`src/rtl/lock_arbiter_multi.sv`:
```
// Multi-slot lock manager: serves lock/unlock commands from accelerators over a command stream.
// Optional build macro LOCK_OWNER_CHECK_EN adds per-lock owner tracking (owner-only unlock, re-entrant lock).
module lock_arbiter_multi #(
  parameter int unsigned NUM_LOCKS    = 16,
  parameter int unsigned LOCK_ID_BITS = 8,
  parameter int unsigned ACC_ID_BITS  = 4
) (
  input  logic                             clk,
  input  logic                             rst,
  input  logic                             cmd_in_tvalid,
  output logic                             cmd_in_tready,
  input  logic [63:0]                      cmd_in_tdata,
  input  logic [ACC_ID_BITS-1:0]           cmd_in_tid,
  output logic                             ack_out_tvalid,
  input  logic                             ack_out_tready,
  output logic [63:0]                      ack_out_tdata,
  output logic [ACC_ID_BITS-1:0]           ack_out_tdest,
  output logic [$clog2(NUM_LOCKS+1)-1:0]   locks_held,
  output logic                             err_pulse
);

  localparam int unsigned CNT_W = $clog2(NUM_LOCKS + 1);
  localparam int unsigned IDX_W = (NUM_LOCKS > 1) ? $clog2(NUM_LOCKS) : 1;

  localparam logic [7:0] CMD_LOCK   = 8'h04;
  localparam logic [7:0] CMD_UNLOCK = 8'h06;
  localparam logic [7:0] ACK_OK     = 8'h01;
  localparam logic [7:0] ACK_REJECT = 8'h00;

  typedef enum logic [1:0] {IDLE, EXEC, RESP} state_t;

  state_t                   state, state_nxt;
  logic                     ready_q;
  logic [7:0]               cmd_code;
  logic [LOCK_ID_BITS-1:0]  lock_id;
  logic [ACC_ID_BITS-1:0]   acc_id;
  logic [NUM_LOCKS-1:0]     lock_bits;
  logic [63:0]              ack_tdata_q;
  logic [ACC_ID_BITS-1:0]   ack_tdest_q;
  logic [CNT_W-1:0]         locks_held_q;
  logic [CNT_W-1:0]         popcnt;

  logic [IDX_W-1:0]         idx;
  logic                     id_ok, held;
  logic                     set_bit, clr_bit, ack_ok, err;
  logic                     accept;

  // Header bits outside the opcode/ID fields carry no meaning here.
  logic unused_hdr;
  assign unused_hdr = ^cmd_in_tdata;

  assign accept = cmd_in_tvalid && ready_q;
  assign idx    = IDX_W'(lock_id);
  assign id_ok  = (32'(lock_id) < NUM_LOCKS);
  assign held   = id_ok && lock_bits[idx];

`ifdef LOCK_OWNER_CHECK_EN
  logic [ACC_ID_BITS-1:0] owner [NUM_LOCKS];
  logic                   owner_match;
  assign owner_match = (owner[idx] == acc_id);

  always_ff @(posedge clk) begin
    if (set_bit) owner[idx] <= acc_id;
  end
`endif

  always_comb begin
    state_nxt = state;
    set_bit   = 1'b0;
    clr_bit   = 1'b0;
    ack_ok    = 1'b0;
    err       = 1'b0;
    case (state)
      IDLE: if (accept) state_nxt = EXEC;
      EXEC: begin
        state_nxt = IDLE;
        if (cmd_code == CMD_LOCK) begin
          state_nxt = RESP;
          if (!id_ok) err = 1'b1;
          else if (!held) begin
            set_bit = 1'b1;
            ack_ok  = 1'b1;
          end
`ifdef LOCK_OWNER_CHECK_EN
          else if (owner_match) ack_ok = 1'b1;
`endif
        end else if (cmd_code == CMD_UNLOCK) begin
          if (!id_ok) err = 1'b1;
`ifdef LOCK_OWNER_CHECK_EN
          else if (held && owner_match) clr_bit = 1'b1;
          else err = 1'b1;
`else
          else clr_bit = 1'b1;
`endif
        end else begin
          err = 1'b1;
        end
      end
      RESP: if (ack_out_tready) state_nxt = IDLE;
      default: state_nxt = IDLE;
    endcase
  end

  always_comb begin
    popcnt = '0;
    for (int unsigned i = 0; i < NUM_LOCKS; i++) popcnt = popcnt + CNT_W'(lock_bits[i]);
  end

  always_ff @(posedge clk) begin
    if (rst) begin
      state        <= IDLE;
      ready_q      <= 1'b0;
      cmd_code     <= '0;
      lock_id      <= '0;
      acc_id       <= '0;
      lock_bits    <= '0;
      ack_tdata_q  <= '0;
      ack_tdest_q  <= '0;
      locks_held_q <= '0;
    end else begin
      state        <= state_nxt;
      // Registered ready keeps tready low through reset and the cycle after.
      ready_q      <= (state_nxt == IDLE);
      locks_held_q <= popcnt;
      if (accept) begin
        cmd_code <= cmd_in_tdata[7:0];
        lock_id  <= cmd_in_tdata[8 +: LOCK_ID_BITS];
        acc_id   <= cmd_in_tid;
      end
      if (set_bit) lock_bits[idx] <= 1'b1;
      if (clr_bit) lock_bits[idx] <= 1'b0;
      if (state == EXEC) begin
        ack_tdata_q <= {48'h0, 8'(lock_id), (ack_ok ? ACK_OK : ACK_REJECT)};
        ack_tdest_q <= acc_id;
      end
    end
  end

  assign cmd_in_tready  = ready_q;
  assign ack_out_tvalid = (state == RESP);
  assign ack_out_tdata  = ack_tdata_q;
  assign ack_out_tdest  = ack_tdest_q;
  assign locks_held     = locks_held_q;
  assign err_pulse      = err;

endmodule

```
`config.mk`:
```
export PLATFORM = asap7
export DESIGN_NAME = lock_arbiter_multi
export DESIGN_NICKNAME = d
export VERILOG_FILES = /design/src/rtl/lock_arbiter_multi.sv
export SDC_FILE = /design/constraint.sdc
export NUM_CORES = 1
export LEC_CHECK = 0
export BUFFER_PORTS_ARGS = -buffer_cell BUFx2_ASAP7_75t_R
export CAP_MARGIN = 40
export CORE_MARGIN = 1.2
export CORE_UTILIZATION = 50
export CORNER = WC
export CTS_BUF_LIST = BUFx4_ASAP7_75t_R BUFx8_ASAP7_75t_R BUFx16f_ASAP7_75t_R
export DETAILED_ROUTE_END_ITERATION = 7
export PLACE_DENSITY_LB_ADDON = 0.2
export SYNTH_ARGS = -nofsm -noshare
export SYNTH_HDL_FRONTEND = slang
export SYNTH_SLANG_ARGS = --single-unit
```
`constraint.sdc`:
```
# times in ps, capacitances in fF
create_clock -name clk -period 1390 [get_ports clk]
set_input_delay 139 -clock clk [delete_from_list [all_inputs] [get_ports clk]]
set_output_delay 139 -clock clk [all_outputs]
set_load 3 [all_outputs]
```
`asap7_excerpts/config.mk`:
```
# From asap7/config.mk (excerpt)
# A value set with ?= is a default, which the design's own settings replace.
export DONT_USE_CELLS          = *x1p*_ASAP7* *xp*_ASAP7*
export DONT_USE_CELLS          += SDF* ICG*
export MIN_ROUTING_LAYER       ?= M2
export MIN_CLK_ROUTING_LAYER   ?= M4
export MAX_ROUTING_LAYER       ?= M7
```
`asap7_excerpts/tech.lef`:
```
# From asap7/lef/asap7_tech_1x_201209.lef (excerpt)
LAYER M1
  TYPE ROUTING ;
  DIRECTION VERTICAL ;
  PITCH 0.036 ;
  WIDTH 0.018 ;
END M1
LAYER M2
  TYPE ROUTING ;
  DIRECTION HORIZONTAL ;
  WIDTH 0.018 ;
  PITCH 0.045 0.036 ;
END M2
LAYER M3
  TYPE ROUTING ;
  DIRECTION VERTICAL ;
  PITCH 0.036 ;
  WIDTH 0.018 ;
END M3
LAYER M4
  TYPE ROUTING ;
  DIRECTION HORIZONTAL ;
  PITCH 0.048 ;
  WIDTH 0.024 ;
END M4
LAYER M5
  TYPE ROUTING ;
  DIRECTION VERTICAL ;
  PITCH 0.048 ;
  WIDTH 0.024 ;
END M5
LAYER M6
  TYPE ROUTING ;
  DIRECTION HORIZONTAL ;
  PITCH 0.064 ;
  WIDTH 0.032 ;
END M6
LAYER M7
  TYPE ROUTING ;
  DIRECTION VERTICAL ;
  PITCH 0.064 ;
  WIDTH 0.032 ;
  TYPE ROUTING ;
  DIRECTION VERTICAL ;
END M7
# From asap7/lef/asap7sc7p5t_28_R_1x_220121a.lef (excerpt)
SITE asap7sc7p5t
  CLASS CORE ;
  SIZE 0.054 BY 0.270 ;
END asap7sc7p5t
```
`asap7_excerpts/setRC.tcl`:
```
# From asap7/setRC.tcl (excerpt)
# kohm/um and fF/um, for estimates until the routed wires are extracted.
set_layer_rc -layer M2 -resistance 4.62311E-02 -capacitance 1.84542E-01
set_layer_rc -layer M3 -resistance 3.63251E-02 -capacitance 1.53955E-01
set_layer_rc -layer M4 -resistance 2.03083E-02 -capacitance 1.89434E-01
set_layer_rc -layer M5 -resistance 1.93005E-02 -capacitance 1.71593E-01
set_layer_rc -layer M6 -resistance 1.18619E-02 -capacitance 1.76146E-01
set_layer_rc -layer M7 -resistance 1.25311E-02 -capacitance 1.47030E-01
set_wire_rc -signal -resistance 3.23151E-02 -capacitance 1.73323E-01
set_wire_rc -clock -resistance 5.13971E-02 -capacitance 1.44549E-01
```
`asap7_excerpts/cells.lib`:
```
/* Parts of the Liberty data used for synthesis and timing (excerpt, values as in the source). It
   holds, for a selection of cell families, the type with the most instances after synthesis (run
   1). Some cells of the worst setup path after synthesis (run 1) are included. Some of that path's
   arcs have their delay table, with only the index points near the path's slews and loads. Of an
   arc's conditions, only those that set its delay on the path are kept. Further tables are
   examples, with their first few index points only. Units and nominal conditions, the same in each
   file, are given once. Everything else is left out. */
/* asap7/lib/NLDM/asap7sc7p5t_AO_RVT_SS_nldm_211120.lib.gz */
library (asap7sc7p5t_AO_RVT_SS_nldm_211120) {
  delay_model : table_lookup;
  capacitive_load_unit (1,ff);
  leakage_power_unit : "1pW";
  time_unit : "1ps";
  voltage_unit : "1V";
  nom_temperature : 100;
  nom_voltage : 0.63;
  operating_conditions (PVT_0P63V_100C) {
    process : 1;
    temperature : 100;
    voltage : 0.63;
  }
  cell (AO21x1_ASAP7_75t_R) {
    area : 0.08748;
    leakage_power () {
      value : 1595.57;
    }
    pin (Y) {
      direction : output;
      function : "(A1 * A2) + (B)";
    }
    pin (A1) {
      direction : input;
      capacitance : 0.514506;
    }
    pin (A2) {
      direction : input;
      capacitance : 0.528252;
    }
    pin (B) {
      direction : input;
      capacitance : 0.529141;
    }
  }
}
/* asap7/lib/NLDM/asap7sc7p5t_INVBUF_RVT_SS_nldm_220122.lib.gz */
library (asap7sc7p5t_INVBUF_RVT_SS_nldm_211120) {
  lu_table_template (delay_template_7x7_x1) {
    variable_1 : input_net_transition;
    variable_2 : total_output_net_capacitance;
  }
  cell (BUFx2_ASAP7_75t_R) {
    area : 0.0729;
    leakage_power () {
      value : 1885.9;
    }
    pin (Y) {
      direction : output;
      function : "A";
    }
    pin (A) {
      direction : input;
      capacitance : 0.5065;
    }
  }
  cell (INVx1_ASAP7_75t_R) {
    area : 0.04374;
    leakage_power () {
      value : 707.158;
    }
    pin (Y) {
      direction : output;
      function : "!A";
      timing () {
        related_pin : "A";
        timing_sense : negative_unate;
        timing_type : combinational;
        cell_fall (delay_template_7x7_x1) {
          index_1 ("40, 80, 160");
          index_2 ("0.72, 1.44, 2.88");
          values ( \
            "17.9629, 23.5335, 31.9242", \
            "24.2246, 32.2549, 44.0278", \
            "32.7812, 43.8698, 60.0924" \
          );
        }
      }
    }
    pin (A) {
      direction : input;
      capacitance : 0.578766;
    }
  }
}
/* asap7/lib/NLDM/asap7sc7p5t_OA_RVT_SS_nldm_211120.lib.gz */
library (asap7sc7p5t_OA_RVT_SS_nldm_211120) {
  cell (OA211x2_ASAP7_75t_R) {
    area : 0.11664;
    leakage_power () {
      value : 2244.72;
    }
    pin (Y) {
      direction : output;
      function : "(A1 * B * C) + (A2 * B * C)";
    }
    pin (A1) {
      direction : input;
      capacitance : 0.452518;
    }
    pin (A2) {
      direction : input;
      capacitance : 0.481403;
    }
    pin (B) {
      direction : input;
      capacitance : 0.364942;
    }
    pin (C) {
      direction : input;
      capacitance : 0.375156;
    }
  }
}
/* asap7/lib/NLDM/asap7sc7p5t_SEQ_RVT_SS_nldm_220123.lib */
library (asap7sc7p5t_SEQ_RVT_SS_nldm_220123) {
  lu_table_template (delay_template_7x7) {
    variable_1 : input_net_transition;
    variable_2 : total_output_net_capacitance;
  }
  power_lut_template (passive_power_template_7x1) {
    variable_1 : input_transition_time;
  }
  cell (DFFHQNx1_ASAP7_75t_R) {
    area : 0.2916;
    leakage_power () {
      value : 3148.24;
    }
    pin (QN) {
      direction : output;
      function : "IQN";
      timing () {
        related_pin : "CLK";
        timing_sense : non_unate;
        timing_type : rising_edge;
        cell_rise (delay_template_7x7) {
          index_1 ("5, 10");
          index_2 ("0.72, 1.44, 2.88, 5.76");
          values ( \
            "68.8935, 76.5347, 89.0468, 110.158", \
            "70.7005, 78.3365, 90.8545, 111.962" \
          );
        }
      }
    }
    pin (CLK) {
      direction : input;
      capacitance : 0.446638;
      internal_power () {
        when : "(!D * !QN)";
        fall_power (passive_power_template_7x1) {
          index_1 ("5, 10, 20");
          values ( \
            "0.451302, 0.449199, 0.445102" \
          );
        }
      }
    }
    pin (D) {
      direction : input;
      capacitance : 0.524726;
    }
    ff (IQN,IQNN) {
      clocked_on : "CLK";
      next_state : "!D";
    }
  }
}
/* asap7/lib/NLDM/asap7sc7p5t_SIMPLE_RVT_SS_nldm_211120.lib.gz */
library (asap7sc7p5t_SIMPLE_RVT_SS_nldm_211120) {
  lu_table_template (delay_template_7x7_x1) {
    variable_1 : input_net_transition;
    variable_2 : total_output_net_capacitance;
  }
  cell (AND2x2_ASAP7_75t_R) {
    area : 0.08748;
    pin (Y) {
      direction : output;
      function : "(A * B)";
      timing () {
        related_pin : "B";
        timing_sense : positive_unate;
        timing_type : combinational;
        cell_rise (delay_template_7x7_x1) {
          index_1 ("10, 20");
          index_2 ("1.44, 2.88, 5.76");
          values ( \
            "29.6422, 35.3243, 45.3045", \
            "32.8624, 38.5289, 48.544" \
          );
        }
      }
    }
    pin (A) {
      direction : input;
      capacitance : 0.447496;
    }
    pin (B) {
      direction : input;
      capacitance : 0.490388;
    }
  }
  cell (FAx1_ASAP7_75t_R) {
    area : 0.20412;
    pin (CON) {
      direction : output;
      function : "(!A * !B) + (!A * !CI) + (!B * !CI)";
      timing () {
        related_pin : "B";
        timing_sense : negative_unate;
        timing_type : combinational;
        when : "(!A * CI)";
        cell_rise (delay_template_7x7_x1) {
          index_1 ("10, 20, 40, 80");
          index_2 ("1.44, 2.88");
          values ( \
            "42.1087, 60.6915", \
            "44.8425, 63.7825", \
            "50.8346, 69.5097", \
            "63.4268, 82.0602" \
          );
        }
      }
    }
    pin (SN) {
      direction : output;
      function : "(A * B * !CI) + (A * !B * CI) + (!A * B * CI) + (!A * !B * !CI)";
    }
    pin (A) {
      direction : input;
      capacitance : 1.68142;
    }
    pin (B) {
      direction : input;
      capacitance : 1.83977;
    }
    pin (CI) {
      direction : input;
      capacitance : 1.3961;
    }
  }
  cell (NAND2x1_ASAP7_75t_R) {
    area : 0.08748;
    pin (Y) {
      direction : output;
      function : "(!A) + (!B)";
      timing () {
        related_pin : "B";
        timing_sense : negative_unate;
        timing_type : combinational;
        cell_rise (delay_template_7x7_x1) {
          index_1 ("20, 40, 80");
          index_2 ("1.44, 2.88");
          values ( \
            "22.3197, 31.8669", \
            "29.3877, 39.2225", \
            "39.3122, 52.6255" \
          );
        }
      }
    }
    pin (A) {
      direction : input;
      capacitance : 0.924899;
    }
    pin (B) {
      direction : input;
      capacitance : 0.924444;
    }
  }
  cell (XNOR2x2_ASAP7_75t_R) {
    area : 0.16038;
    pin (Y) {
      direction : output;
      function : "(A * B) + (!A * !B)";
      timing () {
        related_pin : "B";
        timing_sense : negative_unate;
        timing_type : combinational;
        when : "!A";
        cell_rise (delay_template_7x7_x1) {
          index_1 ("5, 10, 20");
          index_2 ("1.44, 2.88, 5.76");
          values ( \
            "42.586, 47.8199, 57.4526", \
            "43.8185, 49.056, 58.6787", \
            "46.7809, 52.0103, 61.6559" \
          );
        }
      }
    }
    pin (A) {
      direction : input;
      capacitance : 0.902191;
    }
    pin (B) {
      direction : input;
      capacitance : 0.858791;
    }
  }
}
```
# ---- The excerpt's cells in the synthesized netlist (run 1)
# cell_type count total_area_um2
set synth_cell_usage {}
lappend synth_cell_usage {BUFx2 105 7.654}
lappend synth_cell_usage {INVx1 58 2.537}
lappend synth_cell_usage {DFFHQNx1 57 16.621}
lappend synth_cell_usage {OA211x2 41 4.782}
lappend synth_cell_usage {AO21x1 33 2.887}
lappend synth_cell_usage {NAND2x1 28 2.449}
lappend synth_cell_usage {FAx1 9 1.837}
lappend synth_cell_usage {AND2x2 9 0.787}
lappend synth_cell_usage {XNOR2x2 3 0.481}
lappend synth_cell_usage {{types not in the excerpt (25)} 70 8.515}
lappend synth_cell_usage {{all cells} 413 48.551}

# ---- Cell delays on the worst setup path before layout (run 1)
# OpenSTA, ideal clock, no wires.
dict set report synth_launch {
  path_type {reg-to-reg}
  launch_clock_arrival_ps 0.0
}
# cell_type pins edges input_slew_ps load_cap_fF arc_delay_ps out_arrival_ps
set synth_arcs {}
lappend synth_arcs {DFFHQNx1 CLK->QN rise->rise 0.0 2.52 84.2 84.2}
lappend synth_arcs {INVx1 A->Y rise->fall 54.0 2.32 32.4 116.5}
lappend synth_arcs {FAx1 B->CON fall->rise 35.2 2.85 67.7 184.3}
lappend synth_arcs {FAx1 CON->SN rise->fall 111.3 1.84 50.1 234.4}
lappend synth_arcs {FAx1 B->CON fall->rise 69.7 2.01 67.5 301.9}
lappend synth_arcs {FAx1 CON->SN rise->fall 95.2 0.58 32.2 334.1}
lappend synth_arcs {INVx1 A->Y fall->rise 44.4 1.84 30.8 364.9}
lappend synth_arcs {FAx1 B->CON rise->fall 37.6 1.68 41.9 406.8}
lappend synth_arcs {FAx1 CON->SN fall->rise 56.8 0.58 29.6 436.4}
lappend synth_arcs {INVx1 A->Y rise->fall 58.4 1.40 27.1 463.5}
lappend synth_arcs {FAx1 CI->CON fall->rise 28.3 2.26 54.7 518.2}
lappend synth_arcs {FAx1 CON->SN rise->fall 99.8 1.41 43.5 561.8}
lappend synth_arcs {NAND2x1 B->Y fall->rise 63.0 1.97 39.5 601.2}
lappend synth_arcs {INVx1 A->Y rise->fall 46.2 1.40 24.5 625.8}
lappend synth_arcs {FAx1 CI->CON fall->rise 25.4 1.34 41.8 667.6}
lappend synth_arcs {XOR2x2 A->Y rise->fall 77.2 0.77 53.6 721.2}
lappend synth_arcs {XNOR2x2 B->Y fall->rise 17.4 0.49 42.6 763.8}
lappend synth_arcs {AND2x2 B->Y rise->rise 13.8 0.52 27.3 791.1}
dict set report synth_path_end {
  t_arrival_ps 791.1
  required_ps 1361.9
  setup_slack_ps 570.8
}

==> qor.txt, run 1 <==
Outcome: finished, final reports clean
Syn avg cell area: 0.1176 µm²
Clk_skew: 6.344 ps
Number of setup violations in the final report: 0
Largest family of logic cells by synthesized area: compound AO/OA/AOI/OAI gates
Period minus WS final: 901.3 ps
Worst IR Drop VDD: 0.6222 mV
R2R cell count: 13
CTS Sinks: 57
GRT overflow: 0
Commonest cells after routing, fill and taps aside: INVx1, DFFHQNx1, TIELOx1
Post-DP HPWL: 663 µm
Number of global-route vias before repair: 3,046
# IOs: 148
Core Box Area: 92.36 µm²
Worst-Margin Slew: 177.2 ps
Hold Path Stages: 1
Clock Path Buffers: 2
Wl on M2: 355 µm
Post-synthesis xor/xnor area fraction: 1.652%
Cts bufs inserted: 9
Setup bufs post-CTS: 0
GRT Util Overall: 7.089%
DR pass1 iterations: 3
Final setup margin: 488.7 ps
RSZ-0062 raised after global routing: false
H-tree depth: 3
Die Y: 12.25 µm
Pleak: 0.6115 µW
Min-Delay Path Class: flip-flop to flip-flop
Final Net Count: 499
Final setup TNS: 0 ps
Remaining DRCs: 0
Worst-path maximum fanout: 4
Seq/Total Area, Yosys: 34.23%
CP endpoint kind: flip-flop
Worst EP arrival: 972 ps
Hold Fails Final Rpt: 0
Placed insts: 477
First-pass GRT wire length: 1397 µm
Slew Limit Headroom: 44.63%
Final Max Tran Viols: 0
Hold WS: 77.99 ps
Initial Utilization: 52.56%
Die area: 150.2 µm²
Synth cell types: 34
Commonest non-fill, non-tap cell in the layout: INVx1
Pin count of the biggest net entering global routing: 36
PD cells: 1797 nW/µm²
Reg2Reg Capture Point: locks_held[2]$_SDFF_PP0_
Post-cts sizing count: 0
Synth-to-Final Area Change: 4.325%
Final WL: 875 µm
Hold path start: lock_bits[3]$_SDFF_PP0_
Iteration-0 DRC Markers: 34
Setup WS pre-CTS: 486.1 ps
Input/output buffers: 44
Ys async rst share: 0%
Share of cells above drive strength 1: 33.10%
Final Wtd Congestion: 0.5495
Crit Path Class: flip-flop to flip-flop
Vias/cell: 6.521
Fraction of the mapped netlist area in compound gates: 22.37%
R2r setup slk: 489 ps
Hold path endpoint: lock_bits[3]$_SDFF_PP0_
#FFs+latches synth: 57
Top cell type's share of synthesized area: 34.23%
Critical Path Source Type: flip-flop
Simple-gate share of the synthesized area: 15.86%
Finished Cell Area: 50.65 µm²
Routed length per instance: 1.775 µm
Ys flop type: DFFHQNx1
Row count: 35
MaxCap Viol Count: 0
Cells after Synth: 413
# diodes: 0
Clock transition at path regs: 30 ps
Layout Cells excl Fill: 493
Final Cycle Share: 64.84%
Yosys top cell by area: DFFHQNx1
CTS tree: done
Dpl cell area: 48.49 µm²
CTS Hold Buffers Added: 0
Root Driver: BUFx4
Antenna-violating nets left: 0
Fill cells: 519
Synthesized-area fraction occupied by adder cells: 4.324%
RR Startpoint: lock_bits[1]$_SDFF_PP0_
Die width: 12.25 µm
Ys Warns: 1
Critical Path RT: 1460 ps
FMAX: 1110 MHz
Routed vias: 3,215
M3 wire len: 374 µm
Top post-synthesis cells by area: DFFHQNx1, BUFx2, OA211x2
Post-synthesis instance area: 48.55 µm²
Clock Latency Late Sink: 90 ps
WL M4: 91 µm
## cells in the mapped netlist, types with 2 or more instances
cell type / number
BUFx2: 105
INVx1: 58
DFFHQNx1: 57
OA211x2: 41
AO21x1: 33
NAND2x1: 28
AOI21x1: 10
AND2x2: 9
FAx1: 9
OR5x2: 8
AND3x1: 6
AOI221x1: 6
NOR2x1: 6
AND4x2: 5
AND4x1: 3
OR3x1: 3
OR4x2: 3
XNOR2x2: 3
MAJx2: 2
OAI21x1: 2
OR4x1: 2
XOR2x2: 2
## state kept, by name (all words and copies together) (netlist names)
register and cells:
lock_bits 16, locks_held 5, lock_id 8, cmd_code 8, state 2, ack_out_tdata 9, cmd_in_tready 1, ack_out_tdest 4
acc_id 4
## through the flow
step                      utilization (%)  total power (µW)
after detailed placement            52.50             55.81
after floorplan                         -             57.26
after global routing                54.84             93.32
after CTS                           54.84             91.23
final                               54.84             91.00
after global placement              52.50             55.74
## cells by family (layout without fill, tap and decap cells)
| logic type | Yosys count | in the layout |
|---|---|---|
| flops | 57 | 57 |
| other cells | 1 | 55 |
| simple gates | 78 | 78 |
| xor+xnor | 5 | 5 |
| buf+inv | 165 | 121 |
| fa+ha+maj | 11 | 11 |
| compound gates | 96 | 96 |
## layer usage
metal  global-route usage, %  share of wire [%]  up-vias
M6                         0                  0        0
M5                     3.674                6.1        0
M7                         0                  0        -
M4                     2.794                 10       57
M1                         -                  -     1231
M2                     15.81                 41     1718
M3                     12.64                 43      209
## final cells by class
class	instances	area, µm²	share of cell area (%)
repair buffers	47	3.426	6.765
inverters	58	2.537	5.009
flip-flops and latches	57	16.62	32.82
clock inverters	2	0.1458	0.2879
clock buffers	14	2.012	3.972
well taps	70	2.041	4.030
tie cells	55	2.406	4.750
multi-input cells	190	21.46	42.37
## worst max path at each step
stage	startpoint	endpoint	depth (start not counted)
6_report	lock_bits[1]$_SDFF_PP0_	locks_held[2]$_SDFF_PP0_	13
5_1_grt	lock_bits[1]$_SDFF_PP0_	locks_held[2]$_SDFF_PP0_	13
3_3_place_gp	lock_bits[1]$_SDFF_PP0_	locks_held[2]$_SDFF_PP0_	13
3_5_place_dp	lock_bits[1]$_SDFF_PP0_	locks_held[2]$_SDFF_PP0_	13
4_1_cts	lock_bits[1]$_SDFF_PP0_	locks_held[2]$_SDFF_PP0_	13
2_1_floorplan	lock_bits[1]$_SDFF_PP0_	locks_held[2]$_SDFF_PP0_	13
## report_power, final
group          switching, µW  internal [µW]  total, µW
combinational           7.91           4.86       13.2
sequential              1.12           40.1       41.3
clock                   14.6           21.9       36.5
## worst max-delay path: stages, from the launching register on
cell and delay (ps):
DFFHQNx1 96, INVx1 34, FAx1 147, FAx1 121, INVx1 33, FAx1 75, INVx1 29, FAx1 104
NAND2x1 47, INVx1 27, FAx1 45, XOR2x2 55, XNOR2x2 43, AND2x2 28
(Power assumes the default switching activity.)
==> run 2: changes to the inputs <==
- CORE_UTILIZATION: 50 -> 46
- clock period: 1390 -> 760 ps (I/O delays scaled with it)
==> run 2 against run 1 <==
  * Routed wire length increased by 3.5%
  * Critical path depth did not move
  * Maximum frequency up 13%
  * Sequential share of layout area decreased by 1.2 points
  * Global-route usage is 0.19 points lower
  * Register-to-register slack worse by 530 ps
  * Critical path type unchanged
  * First-iteration DRC count grew 130%
  * Sequential cell count stayed put
  * Utilization fell by 3.3 points
  * Highest routed layer unchanged
  * The run now ends with negative setup slack unresolved
  * Final cell count rose by 5.5%
  * Non-clock buffer count rose by 24
  * Via count rose by 0.75%
==> qor.txt, run 2 (synthesis results as in run 1) <==
Setup WS pre-CTS: -80.34 ps (was 486.1 ps)
Post-DP HPWL: 677.9 µm (was 663 µm)
Row count: 37 (was 35)
First-pass GRT wire length: 1459 µm (was 1397 µm)
Clock transition at path regs: 31 ps (was 30 ps)
Period minus WS final: 796.8 ps (was 901.3 ps)
M4 Usage GRT: 2.272% (was 2.794%)
Pleak: 0.6593 µW (was 0.6115 µW)
Routed length per instance: 1.742 µm (was 1.775 µm)
R2r setup slk: -37 ps (was 489 ps)
Critical-path cell list: INVx2, FAx1, FAx1, INVx1, FAx1, INVx1, FAx1, NAND2x1, INVx1, FAx1, XOR2x2, XNOR2x2, AND2x2 (was INVx1, FAx1, FAx1, INVx1, FAx1, INVx1, FAx1, NAND2x1, INVx1, FAx1, XOR2x2, XNOR2x2, AND2x2)
Outcome: complete, but fails checks (was finished, final reports clean)
Pin count of the biggest net entering global routing: 36 (unchanged)
Die Y: 12.67 µm (was 12.25 µm)
Reg2Reg Capture Point: locks_held[2]$_SDFF_PP0_ (unchanged)
Min-Delay Path Class: primary input to flip-flop (was flip-flop to flip-flop)
Worst EP arrival: 866 ps (was 972 ps)
Worst IR Drop VDD: 1.205 mV (was 0.6222 mV)
Worst-path maximum fanout: 2 (was 4)
Layout Cells excl Fill: 520 (was 493)
CP endpoint kind: flip-flop (unchanged)
RR Startpoint: lock_bits[0]$_SDFF_PP0_ (was lock_bits[1]$_SDFF_PP0_)
CP peak stage delay: 104 ps (was 147 ps)
Routed vias: 3,239 (was 3,215)
Final Max Tran Viols: 0 (unchanged)
Clock Path Buffers: 2 (unchanged)
Number of setup violations in the final report: 3 (was 0)
Slew Limit Headroom: 17.21% (was 44.63%)
Remaining DRCs: 0 (unchanged)
M2 usage: 16.30% (was 15.81%)
Vias/cell: 6.229 (was 6.521)
Input/output buffers: 44 (unchanged)
Buf/Inv on CP: 4 (unchanged)
Core Box Area: 102.0 µm² (was 92.36 µm²)
CTS tree: done (unchanged)
Placed insts: 497 (was 477)
R2R cell count: 13 (unchanged)
Final Wtd Congestion: 0.5641 (was 0.5495)
Clk_skew: 7.003 ps (was 6.344 ps)
Final WL: 906 µm (was 875 µm)
Hold WS: 27.76 ps (was 77.99 ps)
RSZ-0062 raised after global routing: true (was false)
Commonest cells after routing, fill and taps aside: BUFx2, DFFHQNx1, TIELOx1 (was INVx1, DFFHQNx1, TIELOx1)
Final setup margin: -36.80 ps (was 488.7 ps)
DR pass1 iterations: 2 (was 3)
# diodes: 0 (unchanged)
Antenna-violating nets left: 0 (unchanged)
Commonest non-fill, non-tap cell in the layout: BUFx2 (was INVx1)
Final Cycle Share: 104.8% (was 64.84%)
Register with the most flip-flops: lock_bits (unchanged)
Hold path endpoint: state[1]$_SDFF_PP0_ (was lock_bits[3]$_SDFF_PP0_)
Initial Utilization: 47.62% (was 52.56%)
Number of global-route vias before repair: 3,174 (was 3,046)
Number of flip-flops in the largest register: 16 (unchanged)
CTS Sinks: 57 (unchanged)
GRT M3 Usage: 12.12% (was 12.64%)
Hold path start: ack_out_tready (was lock_bits[3]$_SDFF_PP0_)
Die width: 12.67 µm (was 12.25 µm)
H-tree depth: 3 (unchanged)
# IOs: 148 (unchanged)
GRT overflow: 0 (unchanged)
Critical Path RT: 829 ps (was 1460 ps)
Failing checks: negative setup slack
GRT Util Overall: 6.901% (was 7.089%)
CP dominant cell by count: FAx1 (unchanged)
CP max-delay cell: FAx1 (unchanged)
Hold Fails Final Rpt: 0 (unchanged)
Hold Path Stages: 3 (was 1)
Cts bufs inserted: 9 (unchanged)
Crit Path Class: flip-flop to flip-flop (unchanged)
Die area: 160.6 µm² (was 150.2 µm²)
Synth-to-Final Area Change: 8.289% (was 4.325%)
Share of cells above drive strength 1: 37.44% (was 33.10%)
Clock Latency Late Sink: 90 ps (about the same)
MaxCap Viol Count: 0 (unchanged)
PD cells: 3156 nW/µm² (was 1797 nW/µm²)
Layer with the highest usage: M2 (unchanged)
FMAX: 1255 MHz (was 1110 MHz)
Final Net Count: 523 (was 499)
Critical Path Source Type: flip-flop (unchanged)
Delay-heaviest family, CP: adder cells (unchanged)
Root Driver: BUFx4 (unchanged)
Worst-Margin Slew: 264.9 ps (was 177.2 ps)
Iteration-0 DRC Markers: 77 (was 34)
==> run 2: cell count changes in the layout (fill, tap and decap cells not counted) <==
| cell | previous run | this run |
|---|---|---|
| BUFx16f | 2 | 3 |
| BUFx2 | 47 | 68 |
| BUFx3 | 0 | 3 |
| BUFx8 | 2 | 0 |
| INVx1 | 58 | 54 |
| INVx2 | 0 | 5 |
| INVx3 | 2 | 1 |
==> run 2: metrics by stage <==
| step | TNS (ps) | power [µW] | util (%) | cell area [µm²] |
|---|---|---|---|---|
| after global placement | -96.28 | 101.7 | 48.85 | 49.81 |
| after floorplan | -38.84 | 104.1 | - | 50.93 |
| after CTS | -40.40 | 166.5 | 51.09 | 52.09 |
| final | -56.11 | 166.0 | 51.57 | 52.58 |
| after detailed placement | -138.1 | 101.7 | 48.85 | 49.81 |
| after global routing | -177.5 | 170.6 | 51.57 | 52.58 |
==> run 2: layer usage <==
layer,share of wire [%],wire [µm]
M2,43,387
M7,0,0
M6,0,0
M5,5.3,48
M3,44,403
M4,7.5,68
==> run 2: how the worst max path moves through the flow <==
stage | from | to | slack (ps) | cells after the start
floorplan | lock_bits[1]$_SDFF_PP0_ | locks_held[2]$_SDFF_PP0_ | -39 | 13
global placement | lock_bits[0]$_SDFF_PP0_ | locks_held[2]$_SDFF_PP0_ | -69 | 13
detailed placement | lock_bits[0]$_SDFF_PP0_ | locks_held[2]$_SDFF_PP0_ | -80 | 13
CTS | lock_bits[15]$_SDFF_PP0_ | locks_held[2]$_SDFF_PP0_ | -40 | 13
global route | lock_bits[1]$_SDFF_PP0_ | locks_held[2]$_SDFF_PP0_ | -72 | 13
finish | lock_bits[0]$_SDFF_PP0_ | locks_held[2]$_SDFF_PP0_ | -37 | 13
==> run 2: layout make-up <==
class	instances	area, µm²
repair buffers	71	5.220
tie cells	55	2.406
clock inverters	2	0.1312
clock buffers	13	1.983
multi-input cells	190	21.46
fillers	583	49.38
well taps	74	2.158
flip-flops and latches	57	16.62
inverters	58	2.595
==> run 2: timing repair <==
action | 4_1_cts | 5_1_grt
gates resized for setup | 2 | 2
setup endpoints to repair | 4 | 4
pin swaps | 5 | 3
hold buffers | 0 | 0
setup buffers | 2 | 6
==> run 2: power breakdown <==
part	internal, µW	total, µW	switching (µW)
Sequential	73.3	76.1	2.63
Combinational	8.96	23.3	13.8
Clock	39.9	66.6	26.7
==> run 2: tightest hold or removal path, delay by kind of cell <==
family	cells	cell delay, ps
buffers and inverters	1	20
AOI/OAI and AO/OA	1	14
and+or+nand+nor	1	27
==> run 3: changes to the inputs <==
- CELL_PAD_IN_SITES_DETAIL_PLACEMENT: default -> 1
- CELL_PAD_IN_SITES_GLOBAL_PLACEMENT: default -> 1
- CORE_ASPECT_RATIO: default -> 0.6
- CORE_UTILIZATION: 46 -> 34
==> run 3 against run 2 <==
  * The run still ends with negative setup slack unresolved
  * Count of clock-buffer cells in the layout is 2 lower
  * Hold slack worse by 1.8 ps
  * Combinational power is 2% higher
  * Worst setup slack worse by 19 ps
  * Critical path depth stayed put
  * Final cell count is 1.3% lower
  * Maximum frequency is 2.4% lower
  * Via count is 3.1% higher
  * Sequential cell count stayed put
  * Register-to-register slack worse by 19 ps
==> qor.txt, run 3 (synthesis results as in run 1) <==
Initial Utilization: 35.53% (was 47.62%)
Worst-Margin Slew: 262.3 ps (was 264.9 ps)
Number of flip-flops in the largest register: 16 (unchanged)
Final Cycle Share: 107.4% (was 104.8%)
Core Box Area: 136.6 µm² (was 102.0 µm²)
Layout Cells excl Fill: 513 (was 520)
Number of global-route vias before repair: 3,265 (was 3,174)
Routed length per instance: 2.076 µm (was 1.742 µm)
Final setup TNS: -127.7 ps (was -56.11 ps)
Remaining DRCs: 0 (unchanged)
Critical-path cell list: INVx2, FAx1, FAx1, INVx1, FAx1, INVx1, FAx1, NAND2x1, INVx1, FAx1, XOR2x2, XNOR2x2, AND2x2 (unchanged)
MaxCap Viol Count: 0 (unchanged)
Final Net Count: 523 (unchanged)
Die Y: 11.66 µm (was 12.67 µm)
Final setup margin: -56.25 ps (was -36.80 ps)
Clock Latency Late Sink: 91 ps (was 90 ps)
# IOs: 148 (unchanged)
Clk_skew: 6.602 ps (was 7.003 ps)
Finished Cell Area: 51.82 µm² (was 52.58 µm²)
Fill cells: 893 (was 583)
Hold Path Stages: 3 (unchanged)
Number of setup violations in the final report: 3 (unchanged)
Synth-to-Final Area Change: 6.728% (was 8.289%)
Worst EP arrival: 889 ps (was 866 ps)
Critical Path Source Type: flip-flop (unchanged)
Commonest cells after routing, fill and taps aside: BUFx2, DFFHQNx1, TIELOx1 (unchanged)
Dpl cell area: 49.57 µm² (was 49.81 µm²)
GRT overflow: 0 (unchanged)
Die area: 207.8 µm² (was 160.6 µm²)
Register with the most flip-flops: lock_bits (unchanged)
CP peak stage delay: 104 ps (about the same)
Hold Fails Final Rpt: 0 (unchanged)
FMAX: 1225 MHz (was 1255 MHz)
Critical Path RT: 832 ps (was 829 ps)
Clock transition at path regs: 32 ps (was 31 ps)
Outcome: complete, but fails checks (unchanged)
Final Max Tran Viols: 0 (unchanged)
Slew Limit Headroom: 18.02% (was 17.21%)
Routed vias: 3,338 (was 3,239)
First-pass GRT wire length: 1675 µm (was 1459 µm)
CP max-delay cell: FAx1 (unchanged)
Worst IR Drop VDD: 0.8232 mV (was 1.205 mV)
Min-Delay Path Class: primary input to flip-flop (unchanged)
Post-DP HPWL: 817.7 µm (was 677.9 µm)
Pleak: 0.6463 µW (was 0.6593 µW)
Iteration-0 DRC Markers: 88 (was 77)
GRT Util Overall: 6.355% (was 6.901%)
CP endpoint kind: flip-flop (unchanged)
# diodes: 0 (unchanged)
Commonest non-fill, non-tap cell in the layout: BUFx2 (unchanged)
R2R cell count: 13 (unchanged)
Pin count of the biggest net entering global routing: 37 (was 36)
Root Driver: BUFx4 (unchanged)
Failing checks: negative setup slack (unchanged)
H-tree depth: 3 (unchanged)
Cts bufs inserted: 9 (unchanged)
Vias/cell: 6.507 (was 6.229)
Share of cells above drive strength 1: 37.81% (was 37.44%)
RSZ-0062 raised after global routing: true (unchanged)
Period minus WS final: 816.3 ps (was 796.8 ps)
DR pass1 iterations: 3 (was 2)
Final WL: 1065 µm (was 906 µm)
Antenna-violating nets left: 0 (unchanged)
Die width: 17.83 µm (was 12.67 µm)
CTS Hold Buffers Added: 0 (unchanged)
CP dominant cell by count: FAx1 (unchanged)
Worst-path maximum fanout: 2 (unchanged)
Placed insts: 489 (was 497)
Row count: 33 (was 37)
Clock Path Buffers: 2 (unchanged)
PD cells: 2913 nW/µm² (was 3156 nW/µm²)
Final Wtd Congestion: 0.5443 (was 0.5641)
Input/output buffers: 44 (unchanged)
Crit Path Class: flip-flop to flip-flop (unchanged)
CTS tree: done (unchanged)
CTS Sinks: 57 (unchanged)
-- run 3: cell count changes in the layout (fill, tap and decap cells not counted) --
cell / previous run / this run
INVx3: 1 / 2
INVx2: 5 / 7
BUFx3: 3 / 4
INVx1: 54 / 53
BUFx8: 0 / 1
BUFx16f: 3 / 0
BUFx2: 68 / 67
INVx5: 0 / 1
-- run 3: per-stage QoR --
step	worst slack, ps	hold slack [ps]	power (µW)	util, %
2_1_floorplan	-38.84	75.57	104.1	-
3_3_place_gp	-86.12	87.18	102.2	36.28
3_5_place_dp	-98.60	88.88	102.2	36.28
4_1_cts	-67.96	25.86	151.5	37.68
5_1_grt	-99.95	23.50	155.9	37.92
6_report	-56.25	26.00	150.9	37.92
-- run 3: path summary, 6_finish.rpt --
check,from,endpoint,slack [ps]
setup reg to reg,lock_bits[1]$_SDFF_PP0_,locks_held[2]$_SDFF_PP0_,-56
setup / recovery,lock_bits[1]$_SDFF_PP0_,locks_held[2]$_SDFF_PP0_,-56
hold reg to reg,lock_bits[2]$_SDFF_PP0_,lock_bits[2]$_SDFF_PP0_,90
hold / removal,ack_out_tready,state[1]$_SDFF_PP0_,26
-- run 3: power breakdown --
part,internal [µW],switching [µW],total [µW]
Sequential,73.3,2.67,76.1
Clock,23.9,27.2,51.2
Combinational,8.95,14.2,23.7
Total,106,44.1,151
-- run 3: repair_timing --
item	4_1_cts	5_1_grt
gates cloned	0	0
setup endpoints to repair	4	5
setup buffers	5	6
resized for setup	4	4
pin swaps	5	5
-- run 3: area by class of cell --
type / instances / area [µm²] / share of cell area [%]
repair buffers: 71 / 5.234 / 10.10
clock buffers: 11 / 1.196 / 2.307
tie cells: 55 / 2.406 / 4.643
flip-flops and latches: 57 / 16.62 / 32.08
well taps: 66 / 1.925 / 3.714
inverters: 58 / 2.610 / 5.037
clock inverters: 5 / 0.3645 / 0.7034
multi-input cells: 190 / 21.46 / 41.42
-- run 3: worst max-delay path, delay by kind of cell (launching register included) --
| kind | cells | cell delay (ps) |
|---|---|---|
| AND/OR/NAND/NOR | 2 | 70 |
| flip-flops | 1 | 89 |
| XOR/XNOR | 2 | 98 |
| adder cells (fa/ha/maj) | 5 | 428 |
| buffers and inverters | 4 | 113 |
-- run 3: layer usage --
layer | track usage, % | vias up | wire (µm)
M1 | - | 1279 | -
M3 | 10.11 | 213 | 408
M4 | 2.886 | 72 | 102
M7 | 0 | - | 0
M5 | 2.381 | 0 | 57
M2 | 16.07 | 1774 | 496
M6 | 0 | 0 | 0
